[src/rtl/dmem_arbiter.sv]
// Two-requester data-memory arbiter: core has fixed priority, debug is protected from
// starvation by a burst counter. Stores complete in the grant cycle; loads return one cycle later.
module dmem_arbiter #(
    parameter int unsigned ADDR_W    = 32,
    parameter int unsigned DATA_W    = 32,
    parameter int unsigned MAX_BURST = 4
) (
    input  logic              clk,
    input  logic              reset,
    input  logic              core_req,
    input  logic              core_we,
    input  logic [ADDR_W-1:0] core_addr,
    input  logic [DATA_W-1:0] core_wdata,
    output logic              core_gnt,
    output logic              core_rvalid,
    output logic [DATA_W-1:0] core_rdata,
    input  logic              dbg_req,
    input  logic              dbg_we,
    input  logic [ADDR_W-1:0] dbg_addr,
    input  logic [DATA_W-1:0] dbg_wdata,
    output logic              dbg_gnt,
    output logic              dbg_rvalid,
    output logic [DATA_W-1:0] dbg_rdata,
    output logic              mem_en,
    output logic              mem_we,
    output logic [ADDR_W-1:0] mem_addr,
    output logic [DATA_W-1:0] mem_wdata,
    input  logic [DATA_W-1:0] mem_rdata,
    output logic              busy
);

    localparam int unsigned CNT_W = 4;
    localparam logic [CNT_W-1:0] BURST_MAX = CNT_W'(MAX_BURST);

    typedef enum logic {IDLE, RESP} state_t;
    typedef enum logic {OWN_CORE, OWN_DBG} owner_t;

    state_t           state, state_nxt;
    owner_t           owner, owner_nxt;
    logic [CNT_W-1:0] burst_cnt, burst_cnt_nxt;
    logic             dbg_wins;

    // State, owner and burst counter registers
    always_ff @(posedge clk or negedge reset) begin
        if (!reset) begin
            state     <= IDLE;
            owner     <= OWN_CORE;
            burst_cnt <= '0;
        end else begin
            state     <= state_nxt;
            owner     <= owner_nxt;
            burst_cnt <= burst_cnt_nxt;
        end
    end

    // Arbitration, memory drive and response steering
    always_comb begin
        state_nxt     = state;
        owner_nxt     = owner;
        burst_cnt_nxt = burst_cnt;
        dbg_wins      = 1'b0;
        core_gnt      = 1'b0;
        dbg_gnt       = 1'b0;
        core_rvalid   = 1'b0;
        dbg_rvalid    = 1'b0;
        core_rdata    = '0;
        dbg_rdata     = '0;
        mem_en        = 1'b0;
        mem_we        = 1'b0;
        mem_addr      = '0;
        mem_wdata     = '0;

        case (state)
            IDLE: begin
                // Grants are gated by reset so outputs drop to zero asynchronously
                if (reset) begin
                    dbg_wins = dbg_req && (!core_req || burst_cnt == BURST_MAX);
                    if (dbg_wins) begin
                        dbg_gnt       = 1'b1;
                        mem_en        = 1'b1;
                        mem_we        = dbg_we;
                        mem_addr      = dbg_addr;
                        mem_wdata     = dbg_wdata;
                        burst_cnt_nxt = '0;
                        if (!dbg_we) begin
                            state_nxt = RESP;
                            owner_nxt = OWN_DBG;
                        end
                    end else if (core_req) begin
                        core_gnt  = 1'b1;
                        mem_en    = 1'b1;
                        mem_we    = core_we;
                        mem_addr  = core_addr;
                        mem_wdata = core_wdata;
                        if (dbg_req && burst_cnt != BURST_MAX) begin
                            burst_cnt_nxt = burst_cnt + CNT_W'(1);
                        end
                        if (!core_we) begin
                            state_nxt = RESP;
                            owner_nxt = OWN_CORE;
                        end
                    end
                end
            end
            RESP: begin
                state_nxt = IDLE;
                if (owner == OWN_DBG) begin
                    dbg_rvalid = 1'b1;
                    dbg_rdata  = mem_rdata;
                end else begin
                    core_rvalid = 1'b1;
                    core_rdata  = mem_rdata;
                end
            end
            default: state_nxt = IDLE;
        endcase

        if (!dbg_req) begin
            burst_cnt_nxt = '0;
        end
    end

    assign busy = (state != IDLE);

endmodule

[config.mk]
export PLATFORM = asap7
export DESIGN_NAME = dmem_arbiter
export DESIGN_NICKNAME = d
export VERILOG_FILES = /design/src/rtl/dmem_arbiter.sv
export SDC_FILE = /design/constraint.sdc
export NUM_CORES = 1
export LEC_CHECK = 0
export BUFFER_PORTS_ARGS = -buffer_cell BUFx2_ASAP7_75t_R
export CAP_MARGIN = 5
export CORE_ASPECT_RATIO = 0.9
export CORE_MARGIN = 1
export CORE_UTILIZATION = 40
export CORNER = BC
export CTS_CLUSTER_SIZE = 24
export DETAILED_ROUTE_END_ITERATION = 8
export HOLD_SLACK_MARGIN = 8.0
export PLACE_DENSITY_LB_ADDON = 0.08
export SYNTH_ARGS = -nofsm -noshare
export SYNTH_HDL_FRONTEND = slang
export SYNTH_SLANG_ARGS = --single-unit
export TNS_END_PERCENT = 100
[constraint.sdc]
# times in ps, capacitances in fF
create_clock -name clk -period 360 [get_ports clk]
set_clock_uncertainty 10 [all_clocks]
set_input_delay 72 -clock clk [delete_from_list [all_inputs] [get_ports clk]]
set_output_delay 72 -clock clk [all_outputs]
set_load 2 [all_outputs]
# Word-level counts from Yosys, hierarchy flattened
# Index checks and enable logic that the tools add are counted.
[classes]
n_addsub = 1
eq_ne = 8
mux = 46
n_bitwise = 1
n_reduce_logical = 7
[ops]
columns = ["operator", "n"]
rows = [
  ["$mux 32", 12],
  ["$mux 1", 27],
  ["$mux 4", 6],
  ["$ne 2x2->1 const B", 3],
  ["$reduce_and 5->1", 1],
  ["$add 4x1->4 const B", 1],
  ["$eq 4x3->1 const B", 1],
  ["$ne 4x3->1 const B", 1],
  ["$reduce_and 4->1", 1],
  ["$ne 3x1->1 const B", 1],
  ["$ne 3x2->1 const B", 1],
  ["$logic_and 1x1->1", 2],
  ["$ne 2x1->1 const B", 1],
  ["$pmux 1 s2", 1],
  ["$reduce_bool 2->1", 1],
  ["$logic_not 1->1", 1],
  ["$logic_or 1x1->1", 1],
  ["$not 1->1", 1],
]
[totals]
regBits = 6
in_bits = 166
out_inout_bits = 135
elab_cells = 66

# Depth between registers and ports, before layout
# Gate-level depths: netlist of the first run.
[depth]
ltp_word = 8
ltp_mapped = 7

# Least setup slack after synthesis of the first run
# No wires, ideal clock.
[synth_timing]
path_type = "in2out"
from = "in core_req"
to = "out mem_wdata[29]"
t_arrival_ps = 180.7
t_required_ps = 278.0
slack_ps = 97.3
cell_stages = 6
n_path_buf = 2
path_cell_list = "BUFx6f -> INVx2 -> AO31x2 -> BUFx3 -> AND4x1 -> AO21x1"
[synth_between]
elab_chain_cells = 6
[synth_lines]
columns = ["element", "line_no", "rtl"]
rows = [
  ["start: declaration", "10", "input logic core_req,"],
  ["$logic_not 1->1", "77", "dbg_wins = dbg_req && (!core_req || burst_cnt == BURST_MAX);"],
  ["$logic_or 1x1->1", "77", ""],
  ["$logic_and 1x1->1", "77", ""],
  ["$mux 32 *", "78", "if (dbg_wins) begin"],
  ["$mux 32 *", "76", "if (reset) begin"],
  ["$mux 32 *", "73", "case (state)"],
  ["end: declaration", "27", "output logic [DATA_W-1:0] mem_wdata,"],
]
# Every way passes the cells marked *; elsewhere a longest branch is shown, timed or not.

# Final worst setup path of the first run
[layout_timing]
from = "in core_req"
to = "out mem_addr[11]"
[layout_between]
elab_chain_cells = 6
[layout_lines]
columns = ["element", "line_no", "rtl"]
rows = [
  ["$logic_not 1->1", "77", ""],
  ["$logic_or 1x1->1", "77", ""],
  ["$logic_and 1x1->1", "77", ""],
  ["$mux 32 *", "78", ""],
  ["$mux 32 *", "76", ""],
  ["$mux 32 *", "73", ""],
  ["end: declaration", "26", "output logic [ADDR_W-1:0] mem_addr,"],
]
# Marks and branches as above.

==> report_table.html, run 1 <==
<table>
<tr><th>Metric</th><th>Value</th></tr>
<tr><th colspan="2">Die</th></tr>
<tr><td>Chip width</td><td>11.78 um</td></tr>
<tr><td>Number of standard-cell rows in the floorplan</td><td>32</td></tr>
<tr><td>Die span in y</td><td>10.80 um</td></tr>
<tr><td>Floorplan die area</td><td>127.2 sq um</td></tr>
<tr><td>I/O pin count</td><td>approximately 300</td></tr>
<tr><td>Initial Utilization</td><td>40.97%</td></tr>
<tr><td>Area of the core</td><td>approximately 84 sq um</td></tr>
<tr><th colspan="2">Place</th></tr>
<tr><td>Placer congestion estimate</td><td>0.6040</td></tr>
<tr><td>Number of buffer cells added on primary ports</td><td>300</td></tr>
<tr><td>Number of cells after detailed placement</td><td>just under 700</td></tr>
<tr><td>Total half-perimeter wirelength after legalization and detailed placement</td><td>1143 um</td></tr>
<tr><td>Dpl cell area</td><td>between 50 and 60 sq um</td></tr>
<tr><th colspan="2">STA</th></tr>
<tr><td>Final-report hold violation count</td><td>0</td></tr>
<tr><td>Max-slew headroom</td><td>42.61%</td></tr>
<tr><td>Transition time at the pin with the least slew margin</td><td>183.7 ps</td></tr>
<tr><td>Count of final setup violators</td><td>0</td></tr>
<tr><td>Fmax</td><td>slightly above 3000 MHz</td></tr>
<tr><td>Min Tclk post-route</td><td>321.9 ps</td></tr>
<tr><td>Number of pins exceeding their max-slew limit in the final report</td><td>0</td></tr>
<tr><td>RSZ-0062 raised after global routing</td><td>no</td></tr>
<tr><td>Period utilisation layout</td><td>89.43%</td></tr>
<tr><td>Total negative slack</td><td>0 ps</td></tr>
<tr><th colspan="2">Drt</th></tr>
<tr><td>Post-route antenna net violation count</td><td>0</td></tr>
<tr><td>Post-detailed-route via-to-cell ratio</td><td>between 7 and 8</td></tr>
<tr><td>Routed via count</td><td>4880</td></tr>
<tr><td>Initial DRC count</td><td>155</td></tr>
<tr><td>Total DRC errors in the routed layout</td><td>0</td></tr>
<tr><td>Number of iterations in the first detailed-routing pass</td><td>4</td></tr>
<tr><td>Routed wire length per instance</td><td>2.097 um</td></tr>
<tr><td>DRT Wirelength</td><td>1443 um</td></tr>
<tr><th colspan="2">Layout</th></tr>
<tr><td>Number of cells in the finished layout apart from fillers</td><td>688</td></tr>
<tr><td>Final layout net count</td><td>792</td></tr>
<tr><td>Post-route cell area</td><td>55.37 sq um</td></tr>
<tr><td>Most used cells in the layout excluding fill and tap cells</td><td>303 x BUFx2_ASAP7_75t_R, 99 x AND3x1_ASAP7_75t_R, 67 x AND4x1_ASAP7_75t_R</td></tr>
<tr><td>Number of diodes added for antenna fixing</td><td>0</td></tr>
<tr><td>Area Overhead vs Synth</td><td>60.93%</td></tr>
<tr><td>Total of fill cells in the finished design</td><td>551</td></tr>
<tr><td>Share of final-layout standard cells stronger than drive strength 1</td><td>between 50 and 60%</td></tr>
<tr><td>Most common cell after layout, fill and taps aside</td><td>BUFx2_ASAP7_75t_R</td></tr>
<tr><th colspan="2">Critical path</th></tr>
<tr><td>Req. time, crit path</td><td>278 ps</td></tr>
<tr><td>Crit path cell chain</td><td>BUFx2 &gt; BUFx3 &gt; AND3x1 &gt; AO21x1 &gt; BUFx2</td></tr>
<tr><td>Critical Path Sink Type</td><td>output pin</td></tr>
<tr><td>Most numerous cell on the critical path</td><td>BUFx2_ASAP7_75t_R</td></tr>
<tr><td>Type of the setup path with the least slack</td><td>in2out</td></tr>
<tr><td>Biggest fanout along the worst timing path</td><td>70</td></tr>
<tr><td>Bufs and invs on worst path</td><td>3</td></tr>
<tr><td>Arrival time reported for the critical path endpoint</td><td>240 ps</td></tr>
<tr><td>Critical Path Max Stage Delay</td><td>43 ps</td></tr>
<tr><td>Family with the most delay on the worst path</td><td>buffers and inverters</td></tr>
<tr><td>Crit-path slowest cell</td><td>BUFx3_ASAP7_75t_R</td></tr>
<tr><td>Crit start category</td><td>input pin</td></tr>
<tr><th colspan="2">Global route</th></tr>
<tr><td>Overflow after GRT</td><td>0</td></tr>
<tr><td>Pin count of the biggest net entering global routing</td><td>72</td></tr>
<tr><td>Overall Global Routing Usage</td><td>12.86%</td></tr>
<tr><td>Via count of the first global-routing pass</td><td>4597</td></tr>
<tr><td>Wire length of the first global-routing pass</td><td>2157 um</td></tr>
<tr><th colspan="2">CTS</th></tr>
<tr><td>Clock latency on the worst-skew pair</td><td>27 ps</td></tr>
<tr><td>Sinks on Clock Net</td><td>6</td></tr>
<tr><td>Clock tree buffer depth</td><td>2</td></tr>
<tr><td>Clock-pin slew on the worst setup and hold paths</td><td>9 ps</td></tr>
<tr><td>Number of gates given a new drive strength after cts</td><td>0</td></tr>
<tr><td>TritonCTS clock tree</td><td>done</td></tr>
<tr><td>Setup fix buffers added after clock tree synthesis</td><td>0</td></tr>
<tr><td>Total of hold buffers inserted after clock tree synthesis</td><td>0</td></tr>
<tr><td>Maximum level of the CTS H-tree</td><td>1</td></tr>
<tr><td>Clock root buffer</td><td>BUFx2_ASAP7_75t_R</td></tr>
<tr><td>Number of buffers added by the clock tree synthesis step</td><td>3</td></tr>
<tr><th colspan="2">Status</th></tr>
<tr><td>Result of the run</td><td>completed</td></tr>
<tr><th colspan="2">Run</th></tr>
<tr><td>Max-cap check violation count</td><td>0</td></tr>
<tr><th colspan="2">Logic synthesis</th></tr>
<tr><td>Sequential cell area fraction in the yosys report</td><td>6.610%</td></tr>
<tr><td>Seq cells post-synth</td><td>6</td></tr>
<tr><td>Top cells by area in the synthesized netlist</td><td>AND3x1_ASAP7_75t_R 25%, AND4x1_ASAP7_75t_R 20%, AO21x1_ASAP7_75t_R 17%, AND2x2_ASAP7_75t_R 8.9%, BUFx2_ASAP7_75t_R 8.5%</td></tr>
<tr><td>Synthesized area divided by synthesized cell count</td><td>0.09585 sq um</td></tr>
<tr><td>Post-synthesis cell type count</td><td>26</td></tr>
<tr><td>Area fraction of the dominant cell type after synthesis</td><td>25.17%</td></tr>
<tr><td>Synth area leader</td><td>AND3x1_ASAP7_75t_R</td></tr>
<tr><td>Post-Synthesis Cells</td><td>approximately 360</td></tr>
<tr><td>Netlist area before placement</td><td>34.41 sq um</td></tr>
<tr><td>Count of yosys warnings during synthesis</td><td>1</td></tr>
<tr><th colspan="2">Power and ir drop</th></tr>
<tr><td>P per Cell Area</td><td>4446 nW/um^2</td></tr>
<tr><td>Standby leakage power</td><td>37.71 nW</td></tr>
<tr><td>Maximum VDD drop</td><td>2.059 mV</td></tr>
<tr><th colspan="2">Hold path</th></tr>
<tr><td>HP Class</td><td>in2async</td></tr>
</table>
==> worst reg2reg max path: cells and delay by family (launching register included) <==
| family | cells | stage delay (ps) |
|---|---|---|
| simple gates | 2 | 66 |
| compound gates | 2 | 28 |
| flops | 1 | 59 |
| buf+inv | 1 | 34 |
==> report_power, final <==
part / leakage [nW] / switching [W] / internal, W / total (W)
registers: 0.626 / 0.00000221 / 0.0000183 / 0.0000205
clock network: 0.130 / 0.00000907 / 0.0000111 / 0.0000201
logic: 37.0 / 0.000104 / 0.000102 / 0.000206
==> cell usage after synthesis, drive strengths merged <==
| library cell | count |
|---|---|
| NOR3 | 1 |
| OAI22 | 1 |
| INV | 6 |
| TIEHI | 1 |
| AND2 | 36 |
| BUF | 55 |
| AO31 | 1 |
| DFFASRHQN | 6 |
| NAND2 | 4 |
| AND4 | 67 |
| OR3 | 3 |
| AOI211 | 1 |
| AOI22 | 1 |
| OA21 | 2 |
| AO21 | 69 |
| NOR2 | 2 |
| AND3 | 99 |
| AOI21 | 3 |
| XNOR2 | 1 |
==> cell families (layout without fill, tap and decap cells) <==
logic type | count (synthesis) | after routing | synth area share [%]
compound gates | 78 | 78 | 21.31
other cells | 1 | 6 | 0.1271
flops | 6 | 6 | 6.610
simple gates | 212 | 212 | 57.29
buf+inv | 61 | 321 | 14.19
xor+xnor | 1 | 1 | 0.4661
==> routing by layer <==
layer  wire length, um  vias up  part of all wire (%)  GRT usage, %
M7                   0        -                     0             0
M6                   0        2                     0             0
M5                 175        2                    12         7.783
M4                 226      195                    16         8.118
M3                 610      504                    42         23.22
M2                 429     2319                    30         24.58
M1                   -     1858                     -             -
==> final cells by class <==
class / count / area (sq um) / area share (%)
multi-input cells: 291 / 27.21 / 49.13
repair buffers: 312 / 23.27 / 42.02
flip-flops and latches: 6 / 2.274 / 4.107
well taps: 64 / 1.866 / 3.370
inverters: 6 / 0.2770 / 0.5003
tie cells: 6 / 0.2624 / 0.4739
clock buffers: 3 / 0.2187 / 0.3949
==> state kept, by name (all words and copies together), names as in the netlist <==
| name | flops |
|---|---|
| busy | 1 |
| burst_cnt | 4 |
| owner | 1 |
==> metrics by stage <==
step                utilization [%]  total power [W]  worst slack [ps]  hold WS, ps
floorplan                         -        0.0001493             97.32        43.04
global placement              65.68        0.0002237             53.42        45.39
detailed placement            65.68        0.0002255             51.15        44.81
CTS                           65.94        0.0002459             46.83        33.54
global route                  65.94        0.0002556             37.80        33.00
finish                        65.94        0.0002462             38.07        33.59
==> worst paths after layout <==
kind	depth (start not counted)	startpoint	slack, ps	end
max	5	core_req	38	mem_addr[11]
min	1	reset	34	owner
max reg2reg	5	busy	150	burst_cnt[2]
min reg2reg	2	burst_cnt[3]	46	burst_cnt[3]
max in group asynchronous	1	reset	294	burst_cnt[1]
min in group clk	2	dbg_we	44	owner
Note: power is estimated with default switching activity, not from simulation.
==> run 2, diff against run 1 <==
--- a/config.mk
+++ b/config.mk
@@ -7,2 +7,3 @@
 export LEC_CHECK = 0
+export ABC_AREA = 1
 export BUFFER_PORTS_ARGS = -buffer_cell BUFx2_ASAP7_75t_R
@@ -11,3 +12,3 @@
 export CORE_MARGIN = 1
-export CORE_UTILIZATION = 40
+export CORE_UTILIZATION = 38
 export CORNER = BC
==> constraint.sdc (replaced) <==
# times in ps, capacitances in fF
create_clock -name clk -period 360 [get_ports clk]
set_clock_uncertainty 10 [all_clocks]
set_input_delay 36 -clock clk [delete_from_list [all_inputs] [get_ports clk]]
set_output_delay 36 -clock clk [all_outputs]
set_load 2 [all_outputs]
==> run 2 against run 1 <==
Non-clock buffer count shrank 3. Power grew 1.1%. First-iteration DRC count shrank 44%. Final cell count grew 1.0%. Clock-buffer cell count is the same. Via count shrank 19%. Combinational power shrank 5%. Hold slack lost 16 ps. Clock power shrank 3%. Sequential power grew 62%. Critical path type is now reg2out. Critical endpoint is now mem_wdata[12]. Largest power group unchanged.
==> report_table.html, run 2 <==
<table>
<tr><th>Metric</th><th>Value</th></tr>
<tr><th colspan="2">CTS</th></tr>
<tr><td>Clock latency on the worst-skew pair</td><td>26 ps</td></tr>
<tr><td>Number of gates given a new drive strength after cts</td><td>0</td></tr>
<tr><td>Maximum level of the CTS H-tree</td><td>1</td></tr>
<tr><td>TritonCTS clock tree</td><td>done</td></tr>
<tr><td>Clock-pin slew on the worst setup and hold paths</td><td>9 ps</td></tr>
<tr><td>Clock tree buffer depth</td><td>2</td></tr>
<tr><td>Sinks on Clock Net</td><td>6</td></tr>
<tr><td>Number of buffers added by the clock tree synthesis step</td><td>3</td></tr>
<tr><td>Clock root buffer</td><td>BUFx2_ASAP7_75t_R</td></tr>
<tr><th colspan="2">Hold path</th></tr>
<tr><td>HP Class</td><td>in2async</td></tr>
<tr><th colspan="2">Critical path</th></tr>
<tr><td>Req. time, crit path</td><td>about 310 ps</td></tr>
<tr><td>Critical Path Max Stage Delay</td><td>55 ps</td></tr>
<tr><td>Critical Path Sink Type</td><td>output pin</td></tr>
<tr><td>Crit-path slowest cell</td><td>DFFASRHQNx1_ASAP7_75t_R</td></tr>
<tr><td>Type of the setup path with the least slack</td><td>reg2out</td></tr>
<tr><td>Bufs and invs on worst path</td><td>2</td></tr>
<tr><td>Family with the most delay on the worst path</td><td>simple AND/OR/NAND/NOR gates</td></tr>
<tr><td>Biggest fanout along the worst timing path</td><td>22</td></tr>
<tr><td>Crit path cell chain</td><td>NAND2x2 &gt; NOR2x1 &gt; NAND2x2 &gt; BUFx6f &gt; OAI22x1 &gt; BUFx2</td></tr>
<tr><td>Arrival time reported for the critical path endpoint</td><td>250 ps</td></tr>
<tr><td>Instance count on the critical path</td><td>6</td></tr>
<tr><td>Most numerous cell on the critical path</td><td>NAND2x2_ASAP7_75t_R</td></tr>
<tr><td>R2R cell count</td><td>6</td></tr>
<tr><td>Crit start category</td><td>flop</td></tr>
<tr><th colspan="2">Global route</th></tr>
<tr><td>Overflow after GRT</td><td>0</td></tr>
<tr><td>Wire length of the first global-routing pass</td><td>1921 um</td></tr>
<tr><td>Via count of the first global-routing pass</td><td>between 3000 and 4000</td></tr>
<tr><td>Overall Global Routing Usage</td><td>12.36%</td></tr>
<tr><td>Pin count of the biggest net entering global routing</td><td>48</td></tr>
<tr><th colspan="2">Layout</th></tr>
<tr><td>Register containing the most flip-flops in the final layout</td><td>burst_cnt</td></tr>
<tr><td>Final layout net count</td><td>801</td></tr>
<tr><td>Number of cells in the finished layout apart from fillers</td><td>695</td></tr>
<tr><td>Post-layout utilization of the core</td><td>between 60% and 70%</td></tr>
<tr><td>Total of fill cells in the finished design</td><td>461</td></tr>
<tr><td>Most used cells in the layout excluding fill and tap cells</td><td>306 x BUFx2_ASAP7_75t_R, 138 x INVx1_ASAP7_75t_R, 64 x OAI22x1_ASAP7_75t_R</td></tr>
<tr><td>Area Overhead vs Synth</td><td>74.73%</td></tr>
<tr><td>Most common cell after layout, fill and taps aside</td><td>BUFx2_ASAP7_75t_R</td></tr>
<tr><td>Number of diodes added for antenna fixing</td><td>0</td></tr>
<tr><td>Area used by sequential logic in the layout</td><td>2.274 sq um</td></tr>
<tr><td>Share of final-layout standard cells stronger than drive strength 1</td><td>55.77%</td></tr>
<tr><td>Number of flip-flops under the largest register name</td><td>4</td></tr>
<tr><td>Multi-input logic area</td><td>about 19 sq um</td></tr>
<tr><th colspan="2">STA</th></tr>
<tr><td>Transition time at the pin with the least slew margin</td><td>167.9 ps</td></tr>
<tr><td>Max-slew headroom</td><td>47.54%</td></tr>
<tr><td>Worst hold-check slack</td><td>18.06 ps</td></tr>
<tr><td>Final-report hold violation count</td><td>0</td></tr>
<tr><td>Fmax</td><td>3374 MHz</td></tr>
<tr><td>Count of final setup violators</td><td>0</td></tr>
<tr><td>RSZ-0062 raised after global routing</td><td>no</td></tr>
<tr><td>Total negative slack</td><td>0 ps</td></tr>
<tr><td>Min Tclk post-route</td><td>296.4 ps</td></tr>
<tr><td>Period utilisation layout</td><td>82.34%</td></tr>
<tr><td>Number of pins exceeding their max-slew limit in the final report</td><td>0</td></tr>
<tr><th colspan="2">Drt</th></tr>
<tr><td>Post-route antenna net violation count</td><td>0</td></tr>
<tr><td>Number of iterations in the first detailed-routing pass</td><td>3</td></tr>
<tr><td>Routed wire length per instance</td><td>1.829 um</td></tr>
<tr><td>Initial DRC count</td><td>87</td></tr>
<tr><td>Total DRC errors in the routed layout</td><td>0</td></tr>
<tr><td>Routed via count</td><td>around 3900</td></tr>
<tr><td>Post-detailed-route via-to-cell ratio</td><td>between 5 and 6</td></tr>
<tr><td>DRT Wirelength</td><td>approximately 1300 um</td></tr>
<tr><th colspan="2">Power and ir drop</th></tr>
<tr><td>Maximum VDD drop</td><td>1.710 mV</td></tr>
<tr><td>Standby leakage power</td><td>around 30 nW</td></tr>
<tr><td>P per Cell Area</td><td>~4700 nW/um^2</td></tr>
<tr><td>Final Power</td><td>0.0002489 W</td></tr>
<tr><th colspan="2">Logic synthesis</th></tr>
<tr><td>Area fraction of the dominant cell type after synthesis</td><td>30.86%</td></tr>
<tr><td>Proportion of synthesized flip-flops having asynchronous set or reset</td><td>100.0%</td></tr>
<tr><td>Most frequent cell after synthesis</td><td>INVx1_ASAP7_75t_R</td></tr>
<tr><td>Top cells by area in the synthesized netlist</td><td>OAI22x1_ASAP7_75t_R 31%, INVx1_ASAP7_75t_R 20%, AND2x2_ASAP7_75t_R 9.8%, AND3x1_ASAP7_75t_R 9.3%, DFFASRHQNx1_ASAP7_75t_R 7.5%</td></tr>
<tr><td>Synthesized area divided by synthesized cell count</td><td>0.08920 sq um</td></tr>
<tr><td>Most used DFF post-synth</td><td>DFFASRHQNx1_ASAP7_75t_R</td></tr>
<tr><td>Synth area leader</td><td>OAI22x1_ASAP7_75t_R</td></tr>
<tr><td>Post-Synthesis Cells</td><td>339</td></tr>
<tr><td>Cell types with the highest counts after synthesis</td><td>138 x INVx1_ASAP7_75t_R, 64 x OAI22x1_ASAP7_75t_R, 34 x AND2x2_ASAP7_75t_R, 32 x AND3x1_ASAP7_75t_R, 14 x NAND2x1_ASAP7_75t_R</td></tr>
<tr><td>Post-synthesis cell type count</td><td>17</td></tr>
<tr><td>Seq cells post-synth</td><td>6</td></tr>
<tr><td>Sequential cell area fraction in the yosys report</td><td>7.522%</td></tr>
<tr><td>Netlist area before placement</td><td>30.24 sq um</td></tr>
<tr><td>Count of yosys warnings during synthesis</td><td>1</td></tr>
<tr><th colspan="2">Place</th></tr>
<tr><td>Placer congestion estimate</td><td>roughly 0.58</td></tr>
<tr><td>Number of cells after detailed placement</td><td>689</td></tr>
<tr><td>Total half-perimeter wirelength after legalization and detailed placement</td><td>1139 um</td></tr>
<tr><td>Number of buffer cells added on primary ports</td><td>300</td></tr>
<tr><th colspan="2">Die</th></tr>
<tr><td>Floorplan die area</td><td>about 120 sq um</td></tr>
<tr><td>Initial Utilization</td><td>38.67%</td></tr>
<tr><td>Die span in y</td><td>10.46 um</td></tr>
<tr><td>I/O pin count</td><td>301</td></tr>
<tr><td>Area of the core</td><td>78.19 sq um</td></tr>
<tr><td>Chip width</td><td>11.40 um</td></tr>
<tr><td>Number of standard-cell rows in the floorplan</td><td>31</td></tr>
<tr><th colspan="2">Status</th></tr>
<tr><td>Result of the run</td><td>completed</td></tr>
<tr><th colspan="2">Run</th></tr>
<tr><td>Max-cap check violation count</td><td>0</td></tr>
</table>
==> run 2: cells by family after synthesis <==
logic type / synth area share (%)
compound gates: 34.23
other cells: 0.1446
xor+xnor: 1.591
simple gates: 27.87
flops: 7.522
buf+inv: 28.64
==> run 2: power by group <==
group | internal [W] | switching, W | total, W | leakage, nW
clock | 0.0000110 | 0.00000843 | 0.0000195 | 0.130
sequential | 0.0000250 | 0.00000815 | 0.0000332 | 0.633
combinational | 0.0000949 | 0.000101 | 0.000196 | 29.2
==> run 2: layout make-up <==
class | count | share of cell area [%]
clock buffer | 3 | 0.4139
tie | 6 | 0.4967
inverter | 139 | 11.56
tap | 62 | 3.422
multi-input combinational | 170 | 36.67
sequential | 6 | 4.305
timing repair buffer | 309 | 43.13
==> run 2: per-layer routing <==
metal / routed length (um) / vias up / track usage, % / part of all wire [%]
M1: - / 1607 / - / -
M2: 388 / 1785 / 23.10 / 31
M3: 510 / 383 / 22.10 / 40
M4: 213 / 170 / 8.596 / 17
M5: 157 / 0 / 7.387 / 12
M6: 0 / 0 / 0 / 0
M7: 0 / - / 0 / 0
==> run 2: final timing paths <==
kind	endpoint	slack, ps	from
worst min register to register	burst_cnt[0]	39	burst_cnt[0]
min in group clk	owner	23	dbg_we
worst max register to register	owner	159	busy
worst max-delay path	mem_wdata[12]	64	busy
worst min-delay path	burst_cnt[2]	18	reset
max in group asynchronous	busy	290	reset
==> run 2: worst min-delay path, stage by stage <==
cell and delay, ps:
BUFx2_ASAP7_75t_R 10, BUFx2_ASAP7_75t_R 11, BUFx2_ASAP7_75t_R 17
==> run 2: what timing repair did <==
item                                   in CTS  in global routing
endpoints found under the hold margin       6                  0
hold buffers                                3                  0
setup buffers                               0                  0
==> run 2: per-stage QoR <==
step	area [sq um]	worst slack, ps
after global placement	52.40	99.56
final	52.84	63.58
after floorplan	30.46	150.1
after detailed placement	52.40	97.06
after global routing	52.84	52.93
after CTS	52.84	67.82
==> run 3, diff against run 2 <==
CORE_UTILIZATION = 32   (was 38)
clock period = 250 ps   (was 360 ps; I/O delays follow)
==> run 3 against run 2 <==
Flip-flop and latch count unchanged. Clock-buffer cell count unchanged. Critical path depth up 3. Final cell count rose by 4.0%. Sequential power is 27% higher. Clock power rose by 50%. First-iteration DRC count increased by 23%. Die area grew 15%. Combinational power is 60% higher. Utilization fell by 6.3 points. Global-route usage decreased by 1.7 points. Via count up 3.7%. Critical path type unchanged. Largest cell class unchanged.
==> report_table.html, run 3 (synthesized netlist as in run 2, its figures left out) <==
<table>
<tr><th>Metric</th><th>Value</th></tr>
<tr><th colspan="2">Status</th></tr>
<tr><td>Result of the run</td><td>completed</td></tr>
<tr><th colspan="2">Power and ir drop</th></tr>
<tr><td>Relative contribution of combinational cells to total power</td><td>81.5%</td></tr>
<tr><td>P per Cell Area</td><td>6926 nW/um^2</td></tr>
<tr><td>Cell Int Power</td><td>around 0.00021 W</td></tr>
<tr><td>Fraction of power consumed by sequential logic</td><td>11.0%</td></tr>
<tr><td>Switching power as a share of total power</td><td>46.30%</td></tr>
<tr><td>P_sw</td><td>around 0.00018 W</td></tr>
<tr><td>Clock Power Share</td><td>7.6%</td></tr>
<tr><td>Standby leakage power</td><td>33.66 nW</td></tr>
<tr><td>Maximum VDD drop</td><td>about 2.3 mV</td></tr>
<tr><th colspan="2">Layout</th></tr>
<tr><td>Number of cells in the finished layout apart from fillers</td><td>723</td></tr>
<tr><td>Multi-input logic area</td><td>19.64 sq um</td></tr>
<tr><td>Total of fill cells in the finished design</td><td>approximately 570</td></tr>
<tr><td>Number of flip-flops under the largest register name</td><td>4</td></tr>
<tr><td>Most used cells in the layout excluding fill and tap cells</td><td>305 x BUFx2_ASAP7_75t_R, 138 x INVx1_ASAP7_75t_R, 64 x OAI22x1_ASAP7_75t_R</td></tr>
<tr><td>Number of diodes added for antenna fixing</td><td>0</td></tr>
<tr><td>Most common cell after layout, fill and taps aside</td><td>BUFx2_ASAP7_75t_R</td></tr>
<tr><td>Share of final-layout standard cells stronger than drive strength 1</td><td>57.69%</td></tr>
<tr><td>Final layout net count</td><td>about 830</td></tr>
<tr><td>Area Overhead vs Synth</td><td>84.28%</td></tr>
<tr><td>Area used by sequential logic in the layout</td><td>2.274 sq um</td></tr>
<tr><td>Register containing the most flip-flops in the final layout</td><td>burst_cnt</td></tr>
<tr><th colspan="2">Critical path</th></tr>
<tr><td>Biggest fanout along the worst timing path</td><td>5</td></tr>
<tr><td>Type of the setup path with the least slack</td><td>reg2out</td></tr>
<tr><td>R2R cell count</td><td>8</td></tr>
<tr><td>R2R Path End</td><td>owner</td></tr>
<tr><td>Crit start category</td><td>flop</td></tr>
<tr><td>Critical Path Sink Type</td><td>output pin</td></tr>
<tr><td>R2R Path Start</td><td>burst_cnt[2]</td></tr>
<tr><td>Worst reg2reg setup slack</td><td>70 ps</td></tr>
<tr><td>Req. time, crit path</td><td>215 ps</td></tr>
<tr><td>Arrival time reported for the critical path endpoint</td><td>210 ps</td></tr>
<tr><th colspan="2">STA</th></tr>
<tr><td>Number of pins exceeding their max-slew limit in the final report</td><td>0</td></tr>
<tr><td>Total negative slack</td><td>0 ps</td></tr>
<tr><td>Min Tclk post-route</td><td>244.9 ps</td></tr>
<tr><td>Worst hold-check slack</td><td>10.07 ps</td></tr>
<tr><td>Transition time at the pin with the least slew margin</td><td>just under 70 ps</td></tr>
<tr><td>Max-slew headroom</td><td>78.64%</td></tr>
<tr><td>Period utilisation layout</td><td>97.96%</td></tr>
<tr><td>Final-report hold violation count</td><td>0</td></tr>
<tr><td>RSZ-0062 raised after global routing</td><td>yes</td></tr>
<tr><td>Fmax</td><td>4083 MHz</td></tr>
<tr><td>Count of final setup violators</td><td>0</td></tr>
<tr><th colspan="2">Place</th></tr>
<tr><td>Number of cells after detailed placement</td><td>703</td></tr>
<tr><td>Total half-perimeter wirelength after legalization and detailed placement</td><td>about 1200 um</td></tr>
<tr><td>Placer congestion estimate</td><td>approximately 0.58</td></tr>
<tr><td>Number of buffer cells added on primary ports</td><td>300</td></tr>
<tr><th colspan="2">Global route</th></tr>
<tr><td>Overall Global Routing Usage</td><td>a little over a tenth</td></tr>
<tr><td>Overflow after GRT</td><td>0</td></tr>
<tr><td>Via count of the first global-routing pass</td><td>3945</td></tr>
<tr><td>Wire length of the first global-routing pass</td><td>~1900 um</td></tr>
<tr><td>Pin count of the biggest net entering global routing</td><td>34</td></tr>
<tr><th colspan="2">Die</th></tr>
<tr><td>Area of the core</td><td>slightly above 90 sq um</td></tr>
<tr><td>Die span in y</td><td>11.22 um</td></tr>
<tr><td>I/O pin count</td><td>301</td></tr>
<tr><td>Chip width</td><td>roughly 12 um</td></tr>
<tr><td>Floorplan die area</td><td>137.4 sq um</td></tr>
<tr><td>Initial Utilization</td><td>33.25%</td></tr>
<tr><td>Number of standard-cell rows in the floorplan</td><td>33</td></tr>
<tr><th colspan="2">Drt</th></tr>
<tr><td>Number of iterations in the first detailed-routing pass</td><td>4</td></tr>
<tr><td>Initial DRC count</td><td>107</td></tr>
<tr><td>Routed via count</td><td>between 4000 and 5000</td></tr>
<tr><td>Routed wire length per instance</td><td>roughly 1.8 um</td></tr>
<tr><td>DRT Wirelength</td><td>1324 um</td></tr>
<tr><td>Post-route antenna net violation count</td><td>0</td></tr>
<tr><td>Post-detailed-route via-to-cell ratio</td><td>5.656</td></tr>
<tr><td>Total DRC errors in the routed layout</td><td>0</td></tr>
<tr><th colspan="2">CTS</th></tr>
<tr><td>Number of buffers added by the clock tree synthesis step</td><td>3</td></tr>
<tr><td>Clock root buffer</td><td>BUFx2_ASAP7_75t_R</td></tr>
<tr><td>Sinks on Clock Net</td><td>6</td></tr>
<tr><td>Maximum level of the CTS H-tree</td><td>1</td></tr>
<tr><td>Clock tree buffer depth</td><td>2</td></tr>
<tr><td>Clock-pin slew on the worst setup and hold paths</td><td>approximately 10 ps</td></tr>
<tr><td>TritonCTS clock tree</td><td>done</td></tr>
<tr><td>Clock latency on the worst-skew pair</td><td>approximately 27 ps</td></tr>
<tr><th colspan="2">Run</th></tr>
<tr><td>Max-cap check violation count</td><td>0</td></tr>
<tr><th colspan="2">Hold path</th></tr>
<tr><td>HP Class</td><td>in2async</td></tr>
</table>
==> run 3: layer usage <==
| layer | vias up | track usage [%] | routed length, um |
|---|---|---|---|
| M7 | - | 0 | 0 |
| M6 | 0 | 0 | 0 |
| M5 | 2 | 6.669 | 150 |
| M4 | 174 | 6.584 | 194 |
| M1 | 1656 | - | - |
| M2 | 1884 | 19.08 | 414 |
| M3 | 373 | 20.31 | 565 |
==> run 3: area by class of cell <==
cell class / count / area share, %
inverters: 139 / 10.96
repair buffers: 332 / 45.40
multi-input cells: 171 / 35.24
flip-flops and latches: 6 / 4.082
tie cells: 6 / 0.4710
well taps: 66 / 3.454
clock buffers: 3 / 0.3925
==> run 3: critical path, stage by stage, from the launching register on <==
cell and delay [ps]:
DFFASRHQNx1_ASAP7_75t_R 49, INVx3_ASAP7_75t_R 10, NAND2x1_ASAP7_75t_R 9, OAI21x1_ASAP7_75t_R 22
NAND2x2_ASAP7_75t_R 14, NAND2x2_ASAP7_75t_R 13, BUFx6f_ASAP7_75t_R 17, BUFx3_ASAP7_75t_R 18
OAI22x1_ASAP7_75t_R 10, BUFx2_ASAP7_75t_R 17
==> run 3: worst max-delay path by stage <==
stage / startpoint / to / cells past startpoint
2_1_floorplan: busy / mem_addr[10] / 6
3_3_place_gp: burst_cnt[2] / mem_addr[12] / 8
3_5_place_dp: burst_cnt[2] / mem_addr[3] / 8
4_1_cts: busy / mem_addr[30] / 6
5_1_grt: burst_cnt[2] / mem_addr[1] / 9
6_report: burst_cnt[2] / mem_wdata[21] / 9
==> run 3: timing repair <==
item / CTS / global route
pin swaps: 2 / 3
cloned: 0 / 4
hold buffers: 2 / 0
hold endpoints to repair: 6 / 0
resized for setup: 1 / 7
setup buffers: 2 / 9
setup endpoints to repair: 66 / 66
==> run 3: through the flow <==
step                      util (%)  worst slack, ps  total power (W)  area [sq um]
after floorplan                  -            51.11        0.0002179         30.46
after global placement       58.97            20.08        0.0003381         53.63
after detailed placement     58.97            19.39        0.0003402         53.63
after CTS                    59.69           0.4398        0.0003727         54.28
after global routing         61.28           -2.295        0.0004021         55.72
final                        61.28            5.106        0.0003860         55.72
==> run 3: power groups by stage <==
stage | clock, W | sequential (W) | combinational, W
2_1_floorplan | 0 | 0.0000482 | 0.000170
3_3_place_gp | 0 | 0.0000439 | 0.000294
3_5_place_dp | 0 | 0.0000442 | 0.000296
4_1_cts | 0.0000299 | 0.0000437 | 0.000299
5_1_grt | 0.0000317 | 0.0000427 | 0.000328
6_report | 0.0000293 | 0.0000423 | 0.000314
